<file path="src/rtl/cpu_types_pkg.sv">
// Shared CPU/memory types: RAM handshake state, word type, and arbiter FSM encoding.
// Pure declarations; no timing or flow-control behaviour lives here.
package cpu_types_pkg;

  typedef logic [31:0] word_t;

  typedef enum logic [1:0] {
    FREE,
    BUSY,
    ACCESS,
    ERROR
  } ramstate_t;

  typedef enum logic [1:0] {
    IDLE,
    DGNT,
    IGNT0,
    IGNT1
  } arb_state_t;

  localparam int IMAX_DEFAULT = 8;

endpackage

</file>
<file path="src/rtl/rr_pick2.sv">
// Two-way round-robin picker: a lone request wins, a tie goes to the side opposite 'last'.
// Purely combinational, zero latency, no backpressure of its own.
module rr_pick2 (
  input  logic [1:0] req,
  input  logic       last,
  output logic       idx,
  output logic       vld
);

  always_comb begin
    vld = |req;
    case (req)
      2'b10:   idx = 1'b1;
      2'b11:   idx = ~last;
      default: idx = 1'b0;
    endcase
  end

endmodule

</file>
<file path="src/rtl/ram_arbiter.sv">
// Single RAM port shared by the coherence data channel and two instruction ports; data first, starving fetches override.
// Request in cycle N drives RAM in N+1; waits stay high until ACCESS, with one IDLE bubble between grants.
module ram_arbiter
  import cpu_types_pkg::*;
#(
  parameter int CPUS   = 2,
  parameter int WORD_W = 32,
  parameter int IMAX   = IMAX_DEFAULT
) (
  input  logic                       CLK,
  input  logic                       RST,
  input  logic                       dREN,
  input  logic                       dWEN,
  input  logic [WORD_W-1:0]          daddr,
  input  logic [WORD_W-1:0]          dstore,
  input  logic                       dlock,
  output logic [WORD_W-1:0]          dload,
  output logic                       dwait,
  input  logic [CPUS-1:0]            iREN,
  input  logic [CPUS-1:0][WORD_W-1:0] iaddr,
  output logic [WORD_W-1:0]          iload,
  output logic [CPUS-1:0]            iwait,
  output logic                       ramREN,
  output logic                       ramWEN,
  output logic [WORD_W-1:0]          ramaddr,
  output logic [WORD_W-1:0]          ramstore,
  input  logic [WORD_W-1:0]          ramload,
  input  ramstate_t                  ramstate,
  output logic                       ram_err
);

  localparam int SW = $clog2(IMAX + 1);
  localparam logic [SW-1:0] IMAX_C = SW'(IMAX);

  arb_state_t      state_q, state_d;
  logic            last_i_q, last_i_d;
  logic [SW-1:0]   starve_q, starve_d;
  logic            ram_err_q, ram_err_d;

  logic            pick_idx;
  logic            pick_vld;
  logic            d_req;
  logic            acc;
  arb_state_t      igrant;

  rr_pick2 u_pick (
    .req  (iREN[1:0]),
    .last (last_i_q),
    .idx  (pick_idx),
    .vld  (pick_vld)
  );

  always_comb begin
    d_req     = dREN | dWEN;
    acc       = (ramstate == ACCESS);
    igrant    = pick_idx ? IGNT1 : IGNT0;

    state_d   = state_q;
    last_i_d  = last_i_q;
    starve_d  = starve_q;
    ram_err_d = ram_err_q;

    ramREN    = 1'b0;
    ramWEN    = 1'b0;
    ramaddr   = '0;
    ramstore  = '0;
    dload     = '0;
    dwait     = 1'b1;
    iload     = '0;
    iwait     = '1;

    case (state_q)
      IDLE: begin
        if (dlock) begin
          if (d_req) state_d = DGNT;
        end else if ((starve_q >= IMAX_C) && pick_vld) begin
          state_d = igrant;
        end else if (d_req) begin
          state_d = DGNT;
        end else if (pick_vld) begin
          state_d = igrant;
        end
      end

      // A dropped request deasserts the enables and releases no wait.
      DGNT: begin
        ramWEN   = dWEN;
        ramREN   = dREN & ~dWEN;
        ramaddr  = daddr;
        ramstore = dstore;
        dload    = ramload;
        dwait    = ~(d_req & acc);
        if (!d_req || acc) state_d = IDLE;
      end

      IGNT0: begin
        ramREN   = iREN[0];
        ramaddr  = iaddr[0];
        iload    = ramload;
        iwait[0] = ~(iREN[0] & acc);
        if (!iREN[0]) begin
          state_d = IDLE;
        end else if (acc) begin
          state_d  = IDLE;
          last_i_d = 1'b0;
        end
      end

      IGNT1: begin
        ramREN   = iREN[1];
        ramaddr  = iaddr[1];
        iload    = ramload;
        iwait[1] = ~(iREN[1] & acc);
        if (!iREN[1]) begin
          state_d = IDLE;
        end else if (acc) begin
          state_d  = IDLE;
          last_i_d = 1'b1;
        end
      end

      default: state_d = IDLE;
    endcase

    if ((state_q != IDLE) && (ramstate == ERROR)) ram_err_d = 1'b1;

    // Starvation age counts every waiting cycle outside an instruction grant.
    if ((state_q == IDLE) && ((state_d == IGNT0) || (state_d == IGNT1))) begin
      starve_d = '0;
    end else if ((|iREN) && (state_q != IGNT0) && (state_q != IGNT1) &&
                 (starve_q != IMAX_C)) begin
      starve_d = starve_q + SW'(1);
    end
  end

  always_ff @(posedge CLK) begin
    if (RST) begin
      state_q   <= IDLE;
      last_i_q  <= 1'b1;
      starve_q  <= '0;
      ram_err_q <= 1'b0;
    end else begin
      state_q   <= state_d;
      last_i_q  <= last_i_d;
      starve_q  <= starve_d;
      ram_err_q <= ram_err_d;
    end
  end

  assign ram_err = ram_err_q;

endmodule

</file>
<file path="config.mk">
export PLATFORM = asap7
export DESIGN_NAME = ram_arbiter
export DESIGN_NICKNAME = d
export VERILOG_FILES = /design/src/rtl/cpu_types_pkg.sv /design/src/rtl/rr_pick2.sv /design/src/rtl/ram_arbiter.sv
export SDC_FILE = /design/constraint.sdc
export NUM_CORES = 1
export LEC_CHECK = 0
export ABC_AREA = 1
export ABC_CLOCK_PERIOD_IN_PS = 350
export BUFFER_PORTS_ARGS = -buffer_cell BUFx2_ASAP7_75t_R
export CAP_MARGIN = 40
export CORE_ASPECT_RATIO = 1.1
export CORE_MARGIN = 0.75
export CORE_UTILIZATION = 34
export CORNER = TC
export CTS_CLUSTER_SIZE = 24
export DETAILED_ROUTE_END_ITERATION = 12
export PLACE_DENSITY = 0.88
export REMOVE_ABC_BUFFERS = 1
export SKIP_LAST_GASP = 1
export SYNTH_ARGS = -nofsm -noshare
export SYNTH_HDL_FRONTEND = slang
export SYNTH_SLANG_ARGS = --single-unit
</file>
<file path="constraint.sdc">
# times in ps, capacitances in fF
create_clock -name CLK -period 350 [get_ports CLK]
set_clock_uncertainty 5 [all_clocks]
set_input_delay 87.5 -clock CLK [delete_from_list [all_inputs] [get_ports CLK]]
set_output_delay 87.5 -clock CLK [all_outputs]
set_load 10 [all_outputs]
</file>
==> results of run 1 <==
## state kept, by name (all words and copies together) (netlist names)
signal / cells
state_q: 2
starve_q: 4
last_i_q: 1
ram_err: 1
## through the flow
step	TNS (ps)	setup WS [ps]	hold WS, ps	total power (W)	cell area, um2
after CTS	-67.9	-6.40	48.4	0.000363	57.1
after detailed placement	0	21.7	48.5	0.000328	54.9
final	-140	-10.2	47.9	0.000378	59.2
after global placement	0	25.4	48.6	0.000326	54.9
after global routing	-542	-16.2	50.9	0.000387	59.2
after floorplan	-39937	-408	47.0	0.000240	29.3
## what timing repair did
action,4_1_cts,5_1_grt
setup buffers,4,4
gates cloned,1,3
pin swaps,1,1
setup endpoints to repair,84,91
resized for setup,63,65
## layout by cell type (no fill, tap or decap), types with 2 or more instances in the layout
cell      instances
BUFx2           221
AND3x1          108
BUFx3            73
NOR2x1           56
AND2x2           43
OR3x1            34
INVx1            31
BUFx4f           20
OAI21x1           8
AOI21x1           8
BUFx6f            7
DFFHQNx1          6
NAND2x2           3
NAND2x1           3
OR2x2             3
BUFx10            3
NOR2x2            2
XOR2x2            2
BUFx12f           2
## worst paths after layout
check / slack (ps) / end / start
setup / recovery: -10 / ramaddr[12] / state_q[1]
hold / removal: 48 / last_i_q / last_i_q
setup reg to reg: 99 / starve_q[3] / state_q[1]
hold reg to reg: 48 / last_i_q / last_i_q
## power groups by stage
stage          logic (W)  registers, W  clock network, W
2_1_floorplan   0.000200     0.0000402                 0
3_5_place_dp    0.000293     0.0000343                 0
5_1_grt         0.000329     0.0000341         0.0000233
4_1_cts         0.000307     0.0000337         0.0000222
6_report        0.000322     0.0000339         0.0000220
3_3_place_gp    0.000292     0.0000342                 0
## routing by layer
layer	global-route usage, %	wire [um]	vias to the layer above
M6	0	0	0
M2	25.8	424	2073
M5	5.28	120	0
M4	8.60	322	122
M3	24.1	604	497
M7	0	0	-
M1	-	-	1742
## critical path: stages (launching register included)
cell	delay (ps)
DFFHQNx3	89
BUFx6f	43
AND3x1	28
OR3x1	27
BUFx3	29
## final cells by class
| type | instances | area (um2) | area share [%] |
|---|---|---|---|
| timing repair buffer | 325 | 27.3 | 46.1 |
| multi-input combinational | 277 | 25.5 | 43.1 |
| sequential | 8 | 2.38 | 4.02 |
| clock buffer | 4 | 0.292 | 0.493 |
| tap | 74 | 2.16 | 3.65 |
| inverter | 34 | 1.57 | 2.66 |
## logic make-up after synthesis
group | count (synthesis)
AO/OA/AOI/OAI | 18
XOR/XNOR | 3
buffers and inverters | 66
flip-flops | 8
AND/OR/NAND/NOR | 256
==> impl_metrics.yaml, run 1 <==
run_status:
  outcome: "finished, violations left"
  violations: "negative setup slack"
clocking:
  clkSinkCount: 8
  htreeDepth: 1
  clock_path_buffers: 2
  numCtsBuffers: 3
  cts_tree: "done"
  cts_hold_buf: 0
  cts_root_buf: "BUFx2"
  clk-insertion-delay-late_ps: 39
  clk_pin_slew_ps: 19
final_layout:
  synthToLayoutAreaGrowth_pct: 83.5
  antenna_cells: 0
  stdcell_count: 722
  drive_above_1_share_pct: 60.3
  fin_util_pct: 64.2
  fillers: 475
  nets: 818
floorplanning:
  io_pins: 303
  chipHeight_um: 11.7
  core_area_um2: 92.2
  floorplan.initialDensity_pct: 35.0
  die_area_um2: 126
  die_x_um: 10.8
  placementRows: 37
logic_synthesis:
  synthArstFlopShare_pct: 0
  synth_comb_area_leader: "simple AND/OR/NAND/NOR gates"
  synthAdderAreaFrac_pct: 0
  yosys_warnings: 1
  synthTopCellsByCount: "109 x AND3x1, 56 x NOR2x1, 43 x AND2x2, 34 x OR3x1, 31 x INVx1"
  yosys-top-cells-area: "AND3x1 30%, NOR2x1 15%, AND2x2 12%"
  ys_types: 24
  syn_area_per_cell_um2: 0.0919
  synth-xor-area-share_pct: 1.54
  synth-seq-cells: 8
  synth_top_area_share_pct: 29.6
  yosys_most_used_dff: "DFFHQNx1"
  synth_compound_area_share_pct: 6.46
  yosysSeqAreaShare_pct: 7.23
  synth_most_common_cell: "AND3x1"
  synthSimpleGateAreaFrac_pct: 70.8
  synthesis.area_um2: 32.3
  synth_top_cell_by_area: "AND3x1"
  synth_cells: 351
min_path:
  hold_path.class: "flip-flop to flip-flop"
  whs_path_depth: 1
power:
  switching_share_pct: 58.1
  irDropWorstVdd_v: 0.00228
  p_comb_share_pct: 85.2
  switchingPower_w: 0.000219
  pwr-share-clk_pct: 5.8
  seq_power_share_pct: 9.0
  p_per_area_mw_per_mm2: 6380
  internal-power_w: 0.000158
  p_leak_nw: 68.1
global_routing:
  first_global_vias: 4530
  grt_pass1_wl_um: 2110
  grt_use_total_pct: 12.9
  grt_max_degree: 66
  overflow: 0
critical_path:
  crit_fanout: 34
  reg2reg_depth: 5
  worstSetupPathType: "flip-flop to output pin"
  worst_setup_path_end_kind: "output pin"
  startpoint_type: "flip-flop"
  worst_ep_arrival_time_ps: 268
  required_ps: 258
sta:
  worst_pin_slew_ps: 68.6
  fin_crit_ps: 360
  finalCritPeriodShare_pct: 103
  slew_headroom_pct: 78.6
  hold_viol_final: 0
  grt_setup_unrepaired: "true"
  setup_ws_ps: -10.2
  fmax_mhz: 2780
  slew_viol_final: 0
  setup_viol: 34
placed_design:
  gp_congestion: 0.588
  hpwl_um: 1180
  io_buffers: 302
  dp_cells: 706
routing:
  drcViolationCount: 0
  first_pass_iters: 4
  antenna_left: 0
  wl_per_cell_um: 2.04
  drtIter0Drc: 73
  avgViaCountPerCell: 6.14
  routed_wirelength_um: 1470
  vias: 4434
flow_run:
  cap_viol_max_count: 0
Power figures use the tool's default switching activity.
==> inputs of run 2 (changes only) <==
- CORE_UTILIZATION: 34 -> 26
- MAX_ROUTING_LAYER: default -> M5
- PLACE_DENSITY: 0.88 -> 0.73
==> run 2 against run 1 <==
Sequential power barely moved; global-route usage grew 0.24 points; core utilization fell by 14 points; sequential share of layout area down 0.16 points; largest cell class unchanged; register-to-register slack got worse by 35 ps; wire length down 3.7%; setup slack worse by 7.4 ps; critical path type unchanged; the flow still finishes with violations (negative setup slack).
==> impl_metrics.yaml, run 2 (synthesized netlist as in run 1, its figures left out) <==
sta:
  fin_tns_setup_ps: -1142
  slew_headroom_pct: 80.8
  grt_setup_unrepaired: "true"
  fin_crit_ps: 368
  fmax_mhz: 2720
  hold_viol_final: 0
  setup_ws_ps: -17.6
  setup_viol: 110
  worst_pin_slew_ps: 61.3
  finalCritPeriodShare_pct: 105
  slew_viol_final: 0
final_layout:
  synthToLayoutAreaGrowth_pct: 91.2
  mostFrequentLayoutCell: "BUFx2"
  fin_util_pct: 50.2
  antenna_cells: 0
  top_regs: "starve_q: 4 flops, state_q: 2 flops"
  regMostFlops: "starve_q"
  final_cell_mix: "194 x BUFx2, 107 x AND3x1, 97 x BUFx3"
  nets: 822
  drive_above_1_share_pct: 60.6
  largest_reg_flops: 4
  stdcell_count: 738
critical_path:
  startpoint_type: "flip-flop"
  worstSetupPathType: "flip-flop to output pin"
  reg2reg_depth: 6
  critPathBufInv: 3
  cp_cell_sequence: "BUFx16f, BUFx6f, AND3x1, BUFx3"
  cpPeakStageDelay_ps: 84
  path_depth: 4
  required_ps: 258
  cp-endpoint: "ramWEN"
  rr_endpoint: "starve_q[2]"
  r2r_start: "state_q[1]"
  crit_fanout: 44
  worst_ep_arrival_time_ps: 275
  crit_slowest_cell: "DFFHQNx3"
  worst_setup_path_end_kind: "output pin"
  ff2ff_setup_slack_ps: 64
  crit_family: "buffers and inverters"
  cp-startpoint: "state_q[1]"
placed_design:
  pre_cts_ws_ps: 11.2
  gp_congestion: 0.697
  dp_cells: 719
  hpwl_um: 1100
  io_buffers: 302
floorplanning:
  die_x_um: 12.1
  chipHeight_um: 13.2
  die_area_um2: 160
  placementRows: 43
  floorplan.initialDensity_pct: 26.2
  io_pins: 303
  core_area_um2: 123
routing:
  routed_wirelength_um: 1420
  wl_per_cell_um: 1.92
  drtIter0Drc: 70
  first_pass_iters: 3
  avgViaCountPerCell: 6.13
  antenna_left: 0
  vias: 4523
  drcViolationCount: 0
min_path:
  hold_path.class: "flip-flop to flip-flop"
power:
  p_per_area_mw_per_mm2: 6210
  irDropWorstVdd_v: 0.00372
  p_leak_nw: 74.9
  finalPower_w: 0.000383
clocking:
  cts_root_buf: "BUFx4"
  clk-insertion-delay-late_ps: 47
  clkSinkCount: 8
  htreeDepth: 1
  numCtsBuffers: 3
  clk_pin_slew_ps: 13
  cts_tree: "done"
  clock_path_buffers: 2
  cts_hold_buf: 0
global_routing:
  overflow: 0
  grt_use_total_pct: 13.2
  first_global_vias: 4707
  grt_pass1_wl_um: 2160
  grt_max_degree: 45
run_status:
  outcome: "finished, violations left"
  violations: "negative setup slack"
flow_run:
  cap_viol_max_count: 0
==> run 2: timing repair <==
| item | CTS | global route |
|---|---|---|
| gates resized for setup | 136 | 59 |
| endpoints found under the setup margin | 118 | 131 |
| setup buffers | 8 | 3 |
| cloned | 4 | 0 |
| pin swaps | 11 | 9 |
==> run 2: area by class of cell <==
class                      instances  area (um2)
clock buffer                       4       0.379
fill                             613        61.2
sequential                         8        2.38
tap                               86        2.51
inverter                          34        1.56
multi-input combinational        277        26.4
timing repair buffer             329        28.4
==> run 2: how the worst min path moves through the flow <==
| stage | from | end | slack, ps | cells after the start |
|---|---|---|---|---|
| floorplan | last_i_q | last_i_q | 47 | 1 |
| global placement | last_i_q | last_i_q | 48 | 1 |
| detailed placement | last_i_q | last_i_q | 49 | 1 |
| CTS | last_i_q | last_i_q | 49 | 1 |
| global route | RST | state_q[1] | 50 | 2 |
| finish | last_i_q | last_i_q | 49 | 1 |
==> run 2: stage by stage <==
step | instance area, um2 | hold slack [ps]
floorplan | 29.3 | 47.0
global placement | 55.2 | 48.3
detailed placement | 55.2 | 48.6
CTS | 60.0 | 48.9
global route | 61.7 | 50.3
finish | 61.7 | 48.7
==> run 2: routing by layer <==
| metal | vias to the layer above | wire, um | global-route usage [%] | part of all wire [%] |
|---|---|---|---|---|
| M3 | 471 | 626 | 19.9 | 44 |
| M7 | - | 0 | - | 0 |
| M6 | 0 | 0 | - | 0 |
| M2 | 2131 | 447 | 19.6 | 32 |
| M4 | 171 | 219 | 4.91 | 15 |
| M5 | 0 | 122 | 5.20 | 8.6 |
| M1 | 1750 | - | - | - |
==> run 2: power breakdown <==
| group | total [W] | internal [W] | leakage (nW) | switching [W] |
|---|---|---|---|---|
| clock | 0.0000286 | 0.0000181 | 0.426 | 0.0000105 |
| combinational | 0.000321 | 0.000116 | 72.6 | 0.000204 |
| sequential | 0.0000339 | 0.0000307 | 1.93 | 0.00000318 |
| total | 0.000383 | 0.000165 | 74.9 | 0.000218 |
